## config.mk

```make
export PLATFORM = ihp-sg13g2
export DESIGN_NAME = axi_lite_interface_synch_flat
export DESIGN_NICKNAME = d
export VERILOG_FILES = /design/src/rtl/axi_lite_interface_synch_if.sv /design/src/rtl/axi_lite_interface_synch.sv /design/src/flat_wrapper.sv
export SDC_FILE = /design/constraint.sdc
export NUM_CORES = 1
export LEC_CHECK = 0
export ABC_AREA = 1
export BUFFER_PORTS_ARGS = -buffer_cell sg13g2_buf_2
export CAP_MARGIN = 10
export CORE_UTILIZATION = 45
export DETAILED_ROUTE_END_ITERATION = 7
export GPL_TIMING_DRIVEN = 0
export HOLD_SLACK_MARGIN = 0.12
export PLACE_DENSITY = 0.91
export SYNTH_ARGS = -nofsm -noshare
export SYNTH_HDL_FRONTEND = slang
export SYNTH_SLANG_ARGS = --single-unit
```

## constraint.sdc

```tcl
create_clock -name clk_i -period 2.05 [get_ports clk_i]
set_clock_uncertainty 0.2 [all_clocks]
set_input_delay 0.41 -clock clk_i [delete_from_list [all_inputs] [get_ports clk_i]]
set_output_delay 0.41 -clock clk_i [all_outputs]
set_load 0.02 [all_outputs]
```

## src/rtl/axi_lite_interface_synch_if.sv

```systemverilog
// AXI-Lite bus bundle (AW/W/B/AR/R) between a master and the register slave.
// Latency: none, wires only.
// Backpressure: plain valid/ready per channel, one beat per handshake.
interface axi_lite_interface_synch_if #(
   parameter int AXI_ADDR_WIDTH = 64,
   parameter int AXI_ID_WIDTH   = 10
);
   logic                      aw_valid_i;
   logic                      aw_ready_o;
   logic [AXI_ADDR_WIDTH-1:0] aw_addr_i;
   logic [AXI_ID_WIDTH-1:0]   aw_id_i;

   logic                      w_valid_i;
   logic                      w_ready_o;
   logic [63:0]               w_data_i;
   logic [7:0]                w_strb_i;

   logic                      b_valid_o;
   logic                      b_ready_i;
   logic [AXI_ID_WIDTH-1:0]   b_id_o;
   logic [1:0]                b_resp_o;

   logic                      ar_valid_i;
   logic                      ar_ready_o;
   logic [AXI_ADDR_WIDTH-1:0] ar_addr_i;
   logic [AXI_ID_WIDTH-1:0]   ar_id_i;

   logic                      r_valid_o;
   logic                      r_ready_i;
   logic [AXI_ID_WIDTH-1:0]   r_id_o;
   logic [63:0]               r_data_o;
   logic [1:0]                r_resp_o;
   logic                      r_last_o;

   modport slave (
      input  aw_valid_i, aw_addr_i, aw_id_i,
      output aw_ready_o,
      input  w_valid_i, w_data_i, w_strb_i,
      output w_ready_o,
      output b_valid_o, b_id_o, b_resp_o,
      input  b_ready_i,
      input  ar_valid_i, ar_addr_i, ar_id_i,
      output ar_ready_o,
      output r_valid_o, r_id_o, r_data_o, r_resp_o, r_last_o,
      input  r_ready_i
   );

   modport master (
      output aw_valid_i, aw_addr_i, aw_id_i,
      input  aw_ready_o,
      output w_valid_i, w_data_i, w_strb_i,
      input  w_ready_o,
      input  b_valid_o, b_id_o, b_resp_o,
      output b_ready_i,
      output ar_valid_i, ar_addr_i, ar_id_i,
      input  ar_ready_o,
      input  r_valid_o, r_id_o, r_data_o, r_resp_o, r_last_o,
      output r_ready_i
   );
endinterface

```

## src/rtl/axi_lite_interface_synch.sv

```systemverilog
// AXI-Lite to single-port register-file bridge plus a 2-flop input synchronizer.
// Latency: AW->en 1 cycle, ->B 2 cycles; AR->en 1 cycle, ->R 2 cycles; a_i->z_o 2 edges.
// Backpressure: one transaction outstanding; B/R held until ready, AW/AR refused meanwhile.
module axi_lite_interface_synch #(
   parameter int AXI_ADDR_WIDTH = 64,
   parameter int AXI_DATA_WIDTH = 64,
   parameter int AXI_ID_WIDTH   = 10
) (
   input  logic                      clk_i,
   input  logic                      rst_i,
   axi_lite_interface_synch_if.slave axi,
   output logic [AXI_ADDR_WIDTH-1:0] address_o,
   output logic                      en_o,
   output logic                      we_o,
   output logic [63:0]               data_o,
   input  logic [63:0]               data_i,
   input  logic                      a_i,
   output logic                      z_o
);

   generate
      if (AXI_DATA_WIDTH != 64) begin : g_bad_data_width
         $fatal(1, "axi_lite_interface_synch: only AXI_DATA_WIDTH=64 is supported");
      end
   endgenerate

   typedef enum logic [2:0] {
      IDLE    = 3'd0,
      WRITE   = 3'd1,
      WRITE_B = 3'd2,
      READ    = 3'd3,
      READ_R  = 3'd4
   } state_t;

   state_t                    state_q;
   logic [AXI_ADDR_WIDTH-1:0] addr_q;
   logic [AXI_ID_WIDTH-1:0]   id_q;
   logic [63:0]               rdata_q;
   logic                      aw_rdy_q;
   logic                      w_rdy_q;
   logic                      b_vld_q;
   logic                      r_vld_q;
   logic                      sync_ff1_q;
   logic                      sync_ff2_q;
   logic                      wr_beat;
   logic                      rd_beat;

   // Byte strobes carry no meaning here: every write is a full 64-bit word.
   logic unused_strb;
   assign unused_strb = ^axi.w_strb_i;

   // Transaction FSM: latches address/ID, captures read data, keeps handshake flags registered.
   always_ff @(posedge clk_i) begin
      if (rst_i) begin
         state_q  <= IDLE;
         addr_q   <= '0;
         id_q     <= '0;
         rdata_q  <= '0;
         aw_rdy_q <= 1'b1;
         w_rdy_q  <= 1'b0;
         b_vld_q  <= 1'b0;
         r_vld_q  <= 1'b0;
      end else begin
         case (state_q)
            IDLE: begin
               if (axi.aw_valid_i) begin
                  addr_q   <= axi.aw_addr_i;
                  id_q     <= axi.aw_id_i;
                  aw_rdy_q <= 1'b0;
                  w_rdy_q  <= 1'b1;
                  state_q  <= WRITE;
               end else if (axi.ar_valid_i) begin
                  addr_q   <= axi.ar_addr_i;
                  id_q     <= axi.ar_id_i;
                  aw_rdy_q <= 1'b0;
                  state_q  <= READ;
               end
            end
            WRITE: begin
               if (axi.w_valid_i) begin
                  w_rdy_q <= 1'b0;
                  b_vld_q <= 1'b1;
                  state_q <= WRITE_B;
               end
            end
            WRITE_B: begin
               if (axi.b_ready_i) begin
                  b_vld_q  <= 1'b0;
                  aw_rdy_q <= 1'b1;
                  state_q  <= IDLE;
               end
            end
            READ: begin
               rdata_q <= data_i;
               r_vld_q <= 1'b1;
               state_q <= READ_R;
            end
            READ_R: begin
               if (axi.r_ready_i) begin
                  r_vld_q  <= 1'b0;
                  aw_rdy_q <= 1'b1;
                  state_q  <= IDLE;
               end
            end
            default: begin
               state_q  <= IDLE;
               aw_rdy_q <= 1'b1;
               w_rdy_q  <= 1'b0;
               b_vld_q  <= 1'b0;
               r_vld_q  <= 1'b0;
            end
         endcase
      end
   end

   // Two-flop synchronizer for the asynchronous a_i input.
   always_ff @(posedge clk_i) begin
      if (rst_i) begin
         sync_ff1_q <= 1'b0;
         sync_ff2_q <= 1'b0;
      end else begin
         sync_ff1_q <= a_i;
         sync_ff2_q <= sync_ff1_q;
      end
   end

   // Register-port strobes follow the W beat directly, so they are decoded, not registered;
   // a reset in the same cycle suppresses them so an aborted transaction never touches the file.
   assign wr_beat = !rst_i && (state_q == WRITE) && axi.w_valid_i;
   assign rd_beat = !rst_i && (state_q == READ);

   assign en_o      = wr_beat | rd_beat;
   assign we_o      = wr_beat;
   assign data_o    = wr_beat ? axi.w_data_i : 64'd0;
   assign address_o = addr_q;
   assign z_o       = sync_ff2_q;

   // AW takes priority over a simultaneous AR.
   assign axi.aw_ready_o = aw_rdy_q;
   assign axi.ar_ready_o = aw_rdy_q & ~axi.aw_valid_i;
   assign axi.w_ready_o  = w_rdy_q;
   assign axi.b_valid_o  = b_vld_q;
   assign axi.b_id_o     = id_q;
   assign axi.b_resp_o   = 2'b00;
   assign axi.r_valid_o  = r_vld_q;
   assign axi.r_id_o     = id_q;
   assign axi.r_data_o   = rdata_q;
   assign axi.r_resp_o   = 2'b00;
   assign axi.r_last_o   = 1'b1;

endmodule

```

## src/flat_wrapper.sv

```systemverilog
// flat-port wrapper written by rule: the top's interface ports become plain ports
module axi_lite_interface_synch_flat 
#(
   parameter int AXI_ADDR_WIDTH = 64,
   parameter int AXI_DATA_WIDTH = 64,
   parameter int AXI_ID_WIDTH   = 10
)
  (clk_i, rst_i, address_o, en_o, we_o, data_o, data_i, a_i, z_o, axi_aw_valid_i, axi_aw_addr_i, axi_aw_id_i, axi_aw_ready_o, axi_w_valid_i, axi_w_data_i, axi_w_strb_i, axi_w_ready_o, axi_b_valid_o, axi_b_id_o, axi_b_resp_o, axi_b_ready_i, axi_ar_valid_i, axi_ar_addr_i, axi_ar_id_i, axi_ar_ready_o, axi_r_valid_o, axi_r_id_o, axi_r_data_o, axi_r_resp_o, axi_r_last_o, axi_r_ready_i);
  axi_lite_interface_synch_if #(.AXI_ADDR_WIDTH(AXI_ADDR_WIDTH), .AXI_ID_WIDTH(AXI_ID_WIDTH)) axi_i ();
  input  logic clk_i;
  input  logic rst_i;
  output logic [AXI_ADDR_WIDTH-1:0] address_o;
  output logic en_o;
  output logic we_o;
  output logic [63:0] data_o;
  input  logic [63:0] data_i;
  input  logic a_i;
  output logic z_o;
  input wire logic [$bits(axi_i.aw_valid_i)-1:0] axi_aw_valid_i;
  input wire logic [$bits(axi_i.aw_addr_i)-1:0] axi_aw_addr_i;
  input wire logic [$bits(axi_i.aw_id_i)-1:0] axi_aw_id_i;
  output wire logic [$bits(axi_i.aw_ready_o)-1:0] axi_aw_ready_o;
  input wire logic [$bits(axi_i.w_valid_i)-1:0] axi_w_valid_i;
  input wire logic [$bits(axi_i.w_data_i)-1:0] axi_w_data_i;
  input wire logic [$bits(axi_i.w_strb_i)-1:0] axi_w_strb_i;
  output wire logic [$bits(axi_i.w_ready_o)-1:0] axi_w_ready_o;
  output wire logic [$bits(axi_i.b_valid_o)-1:0] axi_b_valid_o;
  output wire logic [$bits(axi_i.b_id_o)-1:0] axi_b_id_o;
  output wire logic [$bits(axi_i.b_resp_o)-1:0] axi_b_resp_o;
  input wire logic [$bits(axi_i.b_ready_i)-1:0] axi_b_ready_i;
  input wire logic [$bits(axi_i.ar_valid_i)-1:0] axi_ar_valid_i;
  input wire logic [$bits(axi_i.ar_addr_i)-1:0] axi_ar_addr_i;
  input wire logic [$bits(axi_i.ar_id_i)-1:0] axi_ar_id_i;
  output wire logic [$bits(axi_i.ar_ready_o)-1:0] axi_ar_ready_o;
  output wire logic [$bits(axi_i.r_valid_o)-1:0] axi_r_valid_o;
  output wire logic [$bits(axi_i.r_id_o)-1:0] axi_r_id_o;
  output wire logic [$bits(axi_i.r_data_o)-1:0] axi_r_data_o;
  output wire logic [$bits(axi_i.r_resp_o)-1:0] axi_r_resp_o;
  output wire logic [$bits(axi_i.r_last_o)-1:0] axi_r_last_o;
  input wire logic [$bits(axi_i.r_ready_i)-1:0] axi_r_ready_i;
  assign axi_i.aw_valid_i = axi_aw_valid_i;
  assign axi_i.aw_addr_i = axi_aw_addr_i;
  assign axi_i.aw_id_i = axi_aw_id_i;
  assign axi_aw_ready_o = axi_i.aw_ready_o;
  assign axi_i.w_valid_i = axi_w_valid_i;
  assign axi_i.w_data_i = axi_w_data_i;
  assign axi_i.w_strb_i = axi_w_strb_i;
  assign axi_w_ready_o = axi_i.w_ready_o;
  assign axi_b_valid_o = axi_i.b_valid_o;
  assign axi_b_id_o = axi_i.b_id_o;
  assign axi_b_resp_o = axi_i.b_resp_o;
  assign axi_i.b_ready_i = axi_b_ready_i;
  assign axi_i.ar_valid_i = axi_ar_valid_i;
  assign axi_i.ar_addr_i = axi_ar_addr_i;
  assign axi_i.ar_id_i = axi_ar_id_i;
  assign axi_ar_ready_o = axi_i.ar_ready_o;
  assign axi_r_valid_o = axi_i.r_valid_o;
  assign axi_r_id_o = axi_i.r_id_o;
  assign axi_r_data_o = axi_i.r_data_o;
  assign axi_r_resp_o = axi_i.r_resp_o;
  assign axi_r_last_o = axi_i.r_last_o;
  assign axi_i.r_ready_i = axi_r_ready_i;
  axi_lite_interface_synch #(.AXI_ADDR_WIDTH(AXI_ADDR_WIDTH), .AXI_DATA_WIDTH(AXI_DATA_WIDTH), .AXI_ID_WIDTH(AXI_ID_WIDTH)) u_core (.clk_i(clk_i), .rst_i(rst_i), .axi(axi_i), .address_o(address_o), .en_o(en_o), .we_o(we_o), .data_o(data_o), .data_i(data_i), .a_i(a_i), .z_o(z_o));
endmodule
```

==> results of run 1 <==
worst register-to-register path, stage delays in order, from the launching register on:
cell and delay (ns):
dfrbpq_2 0.20, inv_4 0.03, nor2_2 0.06, buf_1 0.08, buf_2 0.07, buf_1 0.06
buf_1 0.06, buf_1 0.06, buf_1 0.07, buf_1 0.08, buf_2 0.08, buf_2 0.07
buf_2 0.06, buf_1 0.06, buf_1 0.06, buf_1 0.07, buf_1 0.06, nand3_1 0.18
nand2_1 0.14, nor2_1 0.08, nand2_1 0.07, a21oi_1 0.09
worst min path at each step:
stage | end | slack [ns] | cells past startpoint
after global routing | u_core.address_o[36] | 0.12 | 4
after floorplan | u_core.z_o | 0.05 | 1
after detailed placement | u_core.z_o | 0.05 | 1
after CTS | u_core.axi.b_id_o[7] | 0.12 | 4
after global placement | u_core.z_o | 0.05 | 1
final | u_core.address_o[59] | 0.13 | 4
cell usage in the layout, fill, tap and decap left out:
master / count
a21oi_1: 181
a21oi_2: 36
a221oi_1: 1
buf_1: 131
buf_16: 34
buf_2: 507
buf_4: 8
buf_8: 69
dfrbpq_1: 145
dfrbpq_2: 2
dlygate4sd3_1: 262
inv_1: 85
inv_2: 4
inv_4: 1
nand2_1: 9
nand2_2: 2
nand2b_1: 2
nand3_1: 6
nor2_1: 5
nor2_2: 4
nor2b_1: 101
nor2b_2: 40
nor3_1: 1
nor3_2: 1
o21ai_1: 141
tiehi: 148
tielo: 4
cell families (layout without fill, tap and decap cells):
group	after synthesis	count (layout)	synth area share
AND/OR/NAND/NOR	171	171	0.112
AO/OA/AOI/OAI	359	359	0.250
other	2	152	0.00105
flip-flops	147	147	0.521
buffers and inverters	165	1101	0.116
flip-flops by register name, summed over array words and instances, names as in the netlist:
| register | cells |
|---|---|
| u_core.axi.b_id_o | 10 |
| u_core.state_q | 3 |
| u_core.sync_ff1_q | 1 |
| u_core.axi.b_valid_o | 1 |
| u_core.axi.r_valid_o | 1 |
| u_core.axi.aw_ready_o | 1 |
| u_core.z_o | 1 |
| u_core.address_o | 64 |
| u_core.axi.w_ready_o | 1 |
| u_core.axi.r_data_o | 64 |
where the power goes:
group / internal (W) / switching (W) / total [W]
registers: 0.00444 / 0.000221 / 0.00466
clock network: 0.00233 / 0.00120 / 0.00353
logic: 0.00138 / 0.00151 / 0.00289
layer usage:
layer / GRT usage / wire (µm) / vias to the layer above
Metal5: 0.00141 / 253 / -
Metal4: 0.0505 / 10900 / 40
Metal3: 0.278 / 28500 / 1328
Metal2: 0.518 / 34900 / 5877
Metal1: - / - / 4927
repair_timing:
item                                    CTS  global route
hold endpoints to repair                145             1
pin swaps                                 3             3
endpoints found under the setup margin   46           110
hold buffers                            261             1
gates resized for setup                  54            72
setup buffers                            34            20
through the flow:
stage / setup WS (ns) / total power (W) / TNS, ns / utilization
CTS: -0.0485 / 0.0105 / -0.964 / 0.891
finish: -0.0777 / 0.0111 / -1.66 / 0.911
detailed placement: -0.176 / 0.00667 / -6.10 / 0.671
floorplan: 0.362 / 0.00576 / 0 / -
global route: -0.152 / 0.0113 / -5.24 / 0.911
global placement: 0.291 / 0.00652 / 0 / 0.654
area by class of cell:
| class | instances | area share |
|---|---|---|
| tie | 152 | 0.0407 |
| buffer | 87 | 0.0508 |
| clock buffer | 49 | 0.0556 |
| timing repair buffer | 875 | 0.378 |
| sequential | 147 | 0.266 |
| multi-input combinational | 530 | 0.190 |
| inverter | 77 | 0.0160 |
| clock inverter | 13 | 0.00261 |
==> impl_results.md, run 1 <==
- Setup WS post-layout: -0.0777 ns
- Synth top area cells: dfrbpq_1 52%, a21oi_1 12%, nor2b_1 9.3%, o21ai_1 9.3%, a21oi_2 3.7%
- CTS tree: built
- Core area: 0.0297 mm²
- Crit path time final: 2.13 ns
- Placed cells: 1,563
- Routed len/inst: 38.7 µm
- Final Hold Viols: 0
- Worst r2r src: u_core.state_q[0]
- Failing checks: max-fanout violations, negative setup slack
- Crit-path max cell delay: 0.20 ns
- Max-fanout violation count: 1
- Worst vdd ir: 15,000 µV
- GPL Wtd Cong: 0.620
- Root Driver: buf_8
- N_diodes: 0
- Initial drt markers: 1,305
- Critical path launch point type: register
- Post-DP Area: 0.0199 mm²
- Critical Path, Cell by Cell: inv_4 > nor2_2 > buf_1 > buf_2 > buf_1 > buf_1 > buf_1 > buf_1 > buf_1 > buf_2 > buf_2 > buf_2 > buf_1 > buf_1 > buf_1 > buf_1 > nand3_1 > nand2_1 > nor2_1 > nand2_1 > a21oi_1
- Setup-failing EPs final: 46
- Clock sink count: 147
- Synth top area share: 0.521
- Largest net degree at the start of global routing: 17
- Max Slew Vio Count: 0
- Post-synth top area cell: dfrbpq_1
- Total track usage: 0.204
- Tap Cells: 0
- Worst EP arrival: 2.16 ns
- Fill count: 618
- Pleak: 551 nW
- Crit path depth: 21
- H-tree depth: 5
- Area of the multi-input gates: 0.00515 mm²
- IO buf count: 501
- Die height: 210 µm
- Via density: 6.31
- Number of iterations in the first detailed-routing pass: 5
- Post-Syn Area per Cell: 16.4 µm²
- Post-synth top cells: 182 x a21oi_1, 147 x dfrbpq_1, 141 x nor2b_1, 141 x o21ai_1, 73 x inv_1
- Slowest cell on the critical path: dfrbpq_2
- Row cnt: 45
- Routed Antenna Nets: 0
- HP Start: axi_ar_addr_i[59]
- Dominant synthesized flop cell: dfrbpq_1
- Critical path origin: u_core.state_q[0]
- # DRC: 0
- Finished Cell Area: 0.0271 mm²
- Worst Reg-to-Reg Cells: 21
- Ratio of cells with drive above 1 in the final layout: 0.367
- Mapped Cells: 844
- I/O Pins: 517
- Slew at the pin closest to its max-slew limit: 0.286 ns
- Critical path class: reg -> reg
- Slew margin rel.: 0.886
- WP data required: 2.09 ns
- Clk buf depth: 3
- CP endpoint: u_core.state_q[1]
- Area delta synth->final: 96.0%
- Synth Register Bits: 147
- Reg clk slew, reported paths: 0.03 ns
- Max Cap Violations: 0
- Most common cell in the netlist: a21oi_1
- Final wirelength: 74,600 µm
- Overflow after GRT: 0
- Hold crit path type: in -> reg
- Reg-to-reg slack, setup: -0.08 ns
- CP dominant cell by count: buf_1
- Setup crit end kind: register
- Post-layout nets: 2,211
- Sequential cell area: 0.00720 mm²
- Final hold slack: 0.134 ns
- PwrDens: 409 mW/mm²
- Global-route wire length before repair: 98,800 µm
- Critical path fanouts, max: 4
- YS warnings: 1
- Synth unique cells: 23
- Peak Freq: 470 MHz
- Crit share post-route: 1.04
- RSZ-0062 raised after global routing: yes
- Worst Path Buf+Inv: 15
- Later-pin clock latency in the skew report: 0.37 ns
- Die Footprint: 0.0442 mm²
- R2R Path End: u_core.state_q[1]
- Vias in the first global route: 11,400
- Initial Utilization: 0.465
- Initial antenna violation count: 0
- Status: finished, violations left
- Layout Cells excl Fill: 1,930
- Placed wire-length estimate: 39,000 µm
- Cts bufs inserted: 49
- Routed via count: 12,200
- Delay-heaviest family, CP: buffers and inverters
- Die width: 210 µm
- Post-Syn Area: 0.0138 mm²
- Seq/Total Area, Yosys: 0.521
(Power assumes the default switching activity.)
==> inputs of run 2 (changes only) <==
- CORE_UTILIZATION: 45 -> 41
- PLACE_DENSITY: 0.91 -> 0.87
- RECOVER_POWER: not set -> 100
- clock period: 2.05 -> 1.7 ns (I/O delays scaled with it)
==> impl_results.md, run 2 (same netlist as run 1, synthesis figures left out) <==
- Status: finished, violations left (unchanged)
- Failing checks: max-fanout violations, negative setup slack (unchanged)
- RSZ-0062 raised after global routing: yes (unchanged)
- Tap Cells: 0 (unchanged)
- IO buf count: 501 (unchanged)
- Root Driver: buf_8 (unchanged)
- Clock sink count: 147 (unchanged)
- Total track usage: 0.182 (was 0.204)
- CP dominant cell by count: buf_8 (was buf_1)
- Most common cell after layout, fill and taps aside: buf_2 (unchanged)
- Post-layout util: 0.808 (was 0.911)
- Core area: 0.0332 mm² (was 0.0297 mm²)
- Later-pin clock latency in the skew report: 0.37 ns (about the same)
- Slew at the pin closest to its max-slew limit: 0.242 ns (was 0.286 ns)
- Largest net degree at the start of global routing: 17 (unchanged)
- Max-fanout violation count: 1 (unchanged)
- Area delta synth->final: 94.2% (was 96.0%)
- Overflow after GRT: 0 (unchanged)
- # DRC: 0 (unchanged)
- Placed wire-length estimate: 38,900 µm (was 39,000 µm)
- R2R Path End: u_core.state_q[1] (unchanged)
- Critical path launch point type: register (unchanged)
- Reg clk slew, reported paths: 0.03 ns (about the same)
- CTS tree: built (unchanged)
- Number of iterations in the first detailed-routing pass: 4 (was 5)
- Die Footprint: 0.0478 mm² (was 0.0442 mm²)
- Fill count: 1,140 (was 618)
- Die width: 219 µm (was 210 µm)
- Setup WS post-layout: -0.306 ns (was -0.0777 ns)
- Post-layout nets: 2,229 (was 2,211)
- Via density: 5.97 (was 6.31)
- Ratio of cells with drive above 1 in the final layout: 0.287 (was 0.367)
- Slew margin rel.: 0.904 (was 0.886)
- PwrDens: 491 mW/mm² (was 409 mW/mm²)
- Critical Path, Cell by Cell: inv_2 > nor2_2 > nand2_2 > nor3_2 > inv_2 > buf_1 > buf_8 > buf_8 > buf_8 > o21ai_1 > buf_2 (was inv_4 > nor2_2 > buf_1 > buf_2 > buf_1 > buf_1 > buf_1 > buf_1 > buf_1 > buf_2 > buf_2 > buf_2 > buf_1 > buf_1 > buf_1 > buf_1 > nand3_1 > nand2_1 > nor2_1 > nand2_1 > a21oi_1)
- Critical path origin: u_core.state_q[0] (unchanged)
- Cts bufs inserted: 49 (unchanged)
- Worst vdd ir: 9590 µV (was 15,000 µV)
- Clk buf depth: 3 (unchanged)
- Hold crit path type: reg -> reg (was in -> reg)
- Critical path fanouts, max: 8 (was 4)
- Worst Reg-to-Reg Cells: 19 (was 21)
- Critical path class: reg -> out (was reg -> reg)
- Dpl ws: -0.446 ns (was -0.176 ns)
- Setup crit end kind: output pin (was register)
- Crit share post-route: 1.18
- I/O Pins: 517 (unchanged)
- Die height: 219 µm (was 210 µm)
- Worst EP arrival: 1.47 ns (was 2.16 ns)
- GPL Wtd Cong: 0.616 (was 0.620)
- Slowest cell on the critical path: dfrbpq_2 (unchanged)
- CP endpoint: en_o (was u_core.state_q[1])
- H-tree depth: 5 (unchanged)
- Routed via count: 11,600 (was 12,200)
- Peak Freq: 499 MHz
- Final wirelength: 70,300 µm (was 74,600 µm)
- Crit path time final: 2.01 ns
- Max Slew Vio Count: 0 (unchanged)
- Initial antenna violation count: 0 (unchanged)
- Reg-to-reg slack, setup: -0.15 ns (was -0.08 ns)
- Routed Antenna Nets: 0 (unchanged)
- Final Hold Viols: 0 (unchanged)
- WP data required: 1.16 ns (was 2.09 ns)
- Vias in the first global route: 11,300 (was 11,400)
- Commonest non-fill, non-tap cells in the layout: 384 x buf_2, 280 x dlygate4sd3_1, 260 x buf_1 (was 507 x buf_2, 262 x dlygate4sd3_1, 181 x a21oi_1)
- Setup-failing EPs final: 70 (was 46)
- Max Cap Violations: 0 (unchanged)
- Pleak: 729 nW (was 551 nW)
- Global-route wire length before repair: 96,700 µm (was 98,800 µm)
- Routed len/inst: 36.1 µm (was 38.7 µm)
- Row cnt: 48 (was 45)
- Initial Utilization: 0.416 (was 0.465)
- Initial drt markers: 1,139 (was 1,305)
- Worst r2r src: u_core.state_q[0] (unchanged)
- Crit-path max cell delay: 0.19 ns (was 0.20 ns)
- N_diodes: 0 (unchanged)
## run 2: changes by cell type in the layout (fill, tap and decap cells not counted), sizes merged
cell / before / now
dlygate4sd3: 262 / 280
## run 2: where the power goes
| group | internal [W] | switching, W | total, W |
|---|---|---|---|
| registers | 0.00535 | 0.000243 | 0.00559 |
| logic | 0.00160 | 0.00176 | 0.00336 |
| clock network | 0.00281 | 0.00139 | 0.00421 |
| total | 0.00976 | 0.00340 | 0.0132 |
## run 2: routing by layer
| layer | vias up | global-route usage | share of wire | wire [µm] |
|---|---|---|---|---|
| Metal2 | 5598 | 0.471 | 0.48 | 34100 |
| Metal4 | 28 | 0.0340 | 0.12 | 8350 |
| Metal3 | 1042 | 0.253 | 0.39 | 27800 |
| Metal5 | - | 0 | 0.0017 | 118 |
| Metal1 | 4966 | - | - | - |
## run 2: critical path, delay by kind of cell (launching register included)
family	cells	cell delay (ns)
AND/OR/NAND/NOR	3	0.27
flip-flops	1	0.19
buffers and inverters	7	0.57
AO/OA/AOI/OAI	1	0.06
## run 2: cell type report
cell class,instances,area [µm²],area share
Tie cell,152,1100,0.0411
Buffer,87,1300,0.0484
Multi-Input combinational cell,530,5080,0.189
Clock inverter,13,70.8,0.00264
Clock buffer,49,1500,0.0561
Timing Repair Buffer,893,10100,0.378
Sequential cell,147,7200,0.269
Inverter,77,428,0.0160
## run 2: worst min-delay path by stage
stage | slack [ns] | end | start | cells past startpoint
after global placement | 0.05 | u_core.z_o | u_core.sync_ff1_q | 1
after floorplan | 0.05 | u_core.z_o | u_core.sync_ff1_q | 1
after global routing | 0.11 | u_core.address_o[57] | axi_ar_addr_i[57] | 4
after detailed placement | 0.06 | u_core.z_o | u_core.sync_ff1_q | 1
after CTS | 0.12 | u_core.state_q[0] | axi_w_valid_i | 5
final | 0.11 | u_core.axi.r_data_o[6] | u_core.axi.r_data_o[6] | 2
## run 2: through the flow
| step | area [µm²] | TNS (ns) | hold slack, ns | power (W) | instances |
|---|---|---|---|---|---|
| 4_1_cts | 27100 | -19.15 | 0.124 | 0.0128 | 1961 |
| 3_3_place_gp | 19400 | 0 | 0.0502 | 0.00787 | 1495 |
| 6_report | 26800 | -15.92 | 0.112 | 0.0132 | 1948 |
| 3_5_place_dp | 19900 | -40.90 | 0.0573 | 0.00805 | 1564 |
| 5_1_grt | 26800 | -20.92 | 0.105 | 0.0135 | 1948 |
| 2_1_floorplan | 14900 | 0 | 0.0463 | 0.00695 | 994 |
## run 2: repair_timing
item / in CTS / in global routing
endpoints found under the setup margin: 139 / 125
pin swaps: 4 / 5
setup buffers: 53 / 17
hold buffers: 285 / 0
endpoints found under the hold margin: 144 / 0
gates resized for setup: 78 / 33
==> inputs of run 3 (changes only) <==
--- a/config.mk
+++ b/config.mk
@@ -10,2 +10,3 @@
 export CAP_MARGIN = 10
+export CORE_MARGIN = 24
 export CORE_UTILIZATION = 41
==> constraint.sdc (replaced) <==
create_clock -name clk_i -period 1.7 [get_ports clk_i]
set_clock_uncertainty 0.2 [all_clocks]
set_input_delay 0.17 -clock clk_i [delete_from_list [all_inputs] [get_ports clk_i]]
set_output_delay 0.17 -clock clk_i [all_outputs]
set_load 0.02 [all_outputs]
==> impl_results.md, run 3 (same netlist as run 1, synthesis figures left out) <==
- Status: finished, violations left (unchanged)
- Failing checks: max-fanout violations, negative setup slack (unchanged)
- Tap Cells: 0 (unchanged)
- Later-pin clock latency in the skew report: 0.37 ns (about the same)
- Reg clk slew, reported paths: 0.03 ns (about the same)
- Worst r2r src: u_core.state_q[0] (unchanged)
- Final Hold Viols: 0 (unchanged)
- Metal2 Resource Use GR: 0.450 (was 0.471)
- GPL Wtd Cong: 0.634 (was 0.616)
- Sw frac: 0.263 (was 0.258)
- Worst EP arrival: 1.46 ns (was 1.47 ns)
- H-tree depth: 5 (unchanged)
- Layout Cells excl Fill: 1,942 (was 1,948)
- Slew at the pin closest to its max-slew limit: 0.235 ns (was 0.242 ns)
- Critical path class: reg -> out (unchanged)
- Worst Reg-to-Reg Cells: 10 (was 19)
- Vias in the first global route: 11,400 (was 11,300)
- WP data required: 1.33 ns (was 1.16 ns)
- Clock sink count: 147 (unchanged)
- Number of iterations in the first detailed-routing pass: 5 (was 4)
- Initial antenna violation count: 0 (unchanged)
- GRT busiest layer: Metal2 (unchanged)
- PwrDens: 489 mW/mm² (was 491 mW/mm²)
- Overflow after GRT: 0 (unchanged)
- Critical Path, Cell by Cell: inv_4 > nor2_2 > nand2_2 > nor3_2 > inv_2 > buf_8 > buf_16 > buf_16 > buf_16 > nor2b_2 > buf_8 (was inv_2 > nor2_2 > nand2_2 > nor3_2 > inv_2 > buf_1 > buf_8 > buf_8 > buf_8 > o21ai_1 > buf_2)
- Initial drt markers: 1,375 (was 1,139)
- Clk buf depth: 3 (unchanged)
- Crit path time final: 1.83 ns (was 2.01 ns)
- Row cnt: 47 (was 48)
- Crit-path max cell delay: 0.20 ns (was 0.19 ns)
- Pleak: 686 nW (was 729 nW)
- Commonest non-fill, non-tap cells in the layout: 365 x buf_2, 282 x dlygate4sd3_1, 262 x buf_1 (was 384 x buf_2, 280 x dlygate4sd3_1, 260 x buf_1)
- # DRC: 0 (unchanged)
- Placed cells: 1,564 (unchanged)
- Ratio of cells with drive above 1 in the final layout: 0.293 (was 0.287)
- Die width: 232 µm (was 219 µm)
- Max-fanout violation count: 1 (unchanged)
- Cell-internal power: 0.00977 W (was 0.00976 W)
- Slew margin rel.: 0.906 (was 0.904)
- Max Slew Vio Count: 0 (unchanged)
- Sw power: 0.00348 W (was 0.00340 W)
- Crit share post-route: 1.08 (was 1.18)
- Worst vdd ir: 8280 µV (was 9590 µV)
- Largest net degree at the start of global routing: 17 (unchanged)
- Routed via count: 12,100 (was 11,600)
- Setup-failing EPs final: 58 (was 70)
- Cts bufs inserted: 49 (unchanged)
- Critical path launch point type: register (unchanged)
- CP dominant cell by count: buf_16 (was buf_8)
- GRT Metal3 Usage: 0.246 (was 0.253)
- Max Cap Violations: 0 (unchanged)
- Most common cell after layout, fill and taps aside: buf_2 (unchanged)
- Setup WS post-layout: -0.130 ns (was -0.306 ns)
- Slowest cell on the critical path: dfrbpq_2 (unchanged)
- Fill count: 1,056 (was 1,140)
- Via density: 6.22 (was 5.97)
- Total track usage: 0.174 (was 0.182)
- Design Power: 0.0133 W (was 0.0132 W)
- Min-Delay Path Depth: 2 (unchanged)
- Power share of the clock group: 0.319 (was 0.320)
- Die Footprint: 0.0536 mm² (was 0.0478 mm²)
- Setup crit end kind: output pin (unchanged)
- CTS tree: built (unchanged)
- N_diodes: 0 (unchanged)
- IO buf count: 501 (unchanged)
- Sequential cell area: 0.00720 mm² (about the same)
- Metal4 GRT Util: 0.0265 (was 0.0340)
- Post-layout nets: 2,223 (was 2,229)
- Core area: 0.0326 mm² (was 0.0332 mm²)
- Flop pwr share: 0.422 (was 0.425)
- Logic gate share of total power: 0.258 (was 0.255)
- Global-route wire length before repair: 103,000 µm (was 96,700 µm)
- Area of the multi-input gates: 0.00515 mm² (was 0.00508 mm²)
- Routed Antenna Nets: 0 (unchanged)
- HP Start: u_core.axi.r_data_o[18] (was u_core.axi.r_data_o[6])
- I/O Pins: 517 (unchanged)
- Root Driver: buf_8 (unchanged)
- Critical path fanouts, max: 8 (unchanged)
- Hold crit path type: reg -> reg (unchanged)
- Die height: 232 µm (was 219 µm)
- Routed len/inst: 40.5 µm (was 36.1 µm)
- RSZ-0062 raised after global routing: yes (unchanged)
- Area delta synth->final: 96.3% (was 94.2%)
- Final wirelength: 78,700 µm (was 70,300 µm)
- Critical path origin: u_core.state_q[0] (unchanged)
- Placed wire-length estimate: 43,400 µm (was 38,900 µm)
- Initial Utilization: 0.424 (was 0.416)
- Peak Freq: 546 MHz (was 499 MHz)
-- run 3: routing by layer --
layer | part of all wire | wire (µm) | vias up
Metal3 | 0.39 | 30700 | 1224
Metal2 | 0.48 | 37500 | 5881
Metal1 | - | - | 4952
Metal4 | 0.13 | 10400 | 29
Metal5 | 0.0026 | 204 | -
-- run 3: what timing repair did --
action                     4_1_cts  5_1_grt
gates resized for setup         83       66
cloned                           0        0
setup buffers                   34       17
pin swaps                        4        7
setup endpoints to repair      131      120
hold buffers                   283        0
hold endpoints to repair       147        0
-- run 3: area by class of cell --
| class | instances | share of cell area |
|---|---|---|
| clock buffer | 49 | 0.0555 |
| clock inverter | 13 | 0.00261 |
| tie | 152 | 0.0407 |
| multi-input combinational | 530 | 0.190 |
| timing repair buffer | 889 | 0.380 |
| buffer | 85 | 0.0495 |
| inverter | 77 | 0.0160 |
| sequential | 147 | 0.266 |
-- run 3: stage by stage --
step                cell area [µm²]  setup TNS, ns  hold WS [ns]   util  worst slack (ns)
finish                        27100          -4.33         0.106  0.832            -0.130
floorplan                     14900              0        0.0463      -             0.376
detailed placement            19900         -14.04        0.0578  0.612            -0.287
CTS                           27000          -6.97         0.120  0.829            -0.147
global placement              19400              0        0.0530  0.597             0.293
global route                  27100          -8.75         0.131  0.832            -0.199
-- run 3: power groups by stage --
| stage | Combinational [W] | Sequential [W] | Clock (W) |
|---|---|---|---|
| 2_1_floorplan | 0.00115 | 0.00580 | 0 |
| 3_3_place_gp | 0.00235 | 0.00555 | 0 |
| 3_5_place_dp | 0.00250 | 0.00557 | 0 |
| 4_1_cts | 0.00315 | 0.00553 | 0.00409 |
| 5_1_grt | 0.00357 | 0.00562 | 0.00437 |
| 6_report | 0.00342 | 0.00560 | 0.00423 |
-- run 3: critical path, delay by kind of cell (launching register included) --
family,cells,cell delay [ns]
flip-flops,1,0.20
AND/OR/NAND/NOR,4,0.36
buffers and inverters,7,0.54
-- run 3: final timing paths --
kind | endpoint | slack, ns
min | u_core.axi.r_data_o[18] | 0.11
max | data_o[61] | -0.13
min reg2reg | u_core.axi.r_data_o[18] | 0.11
max reg2reg | u_core.axi.r_data_o[16] | -0.01
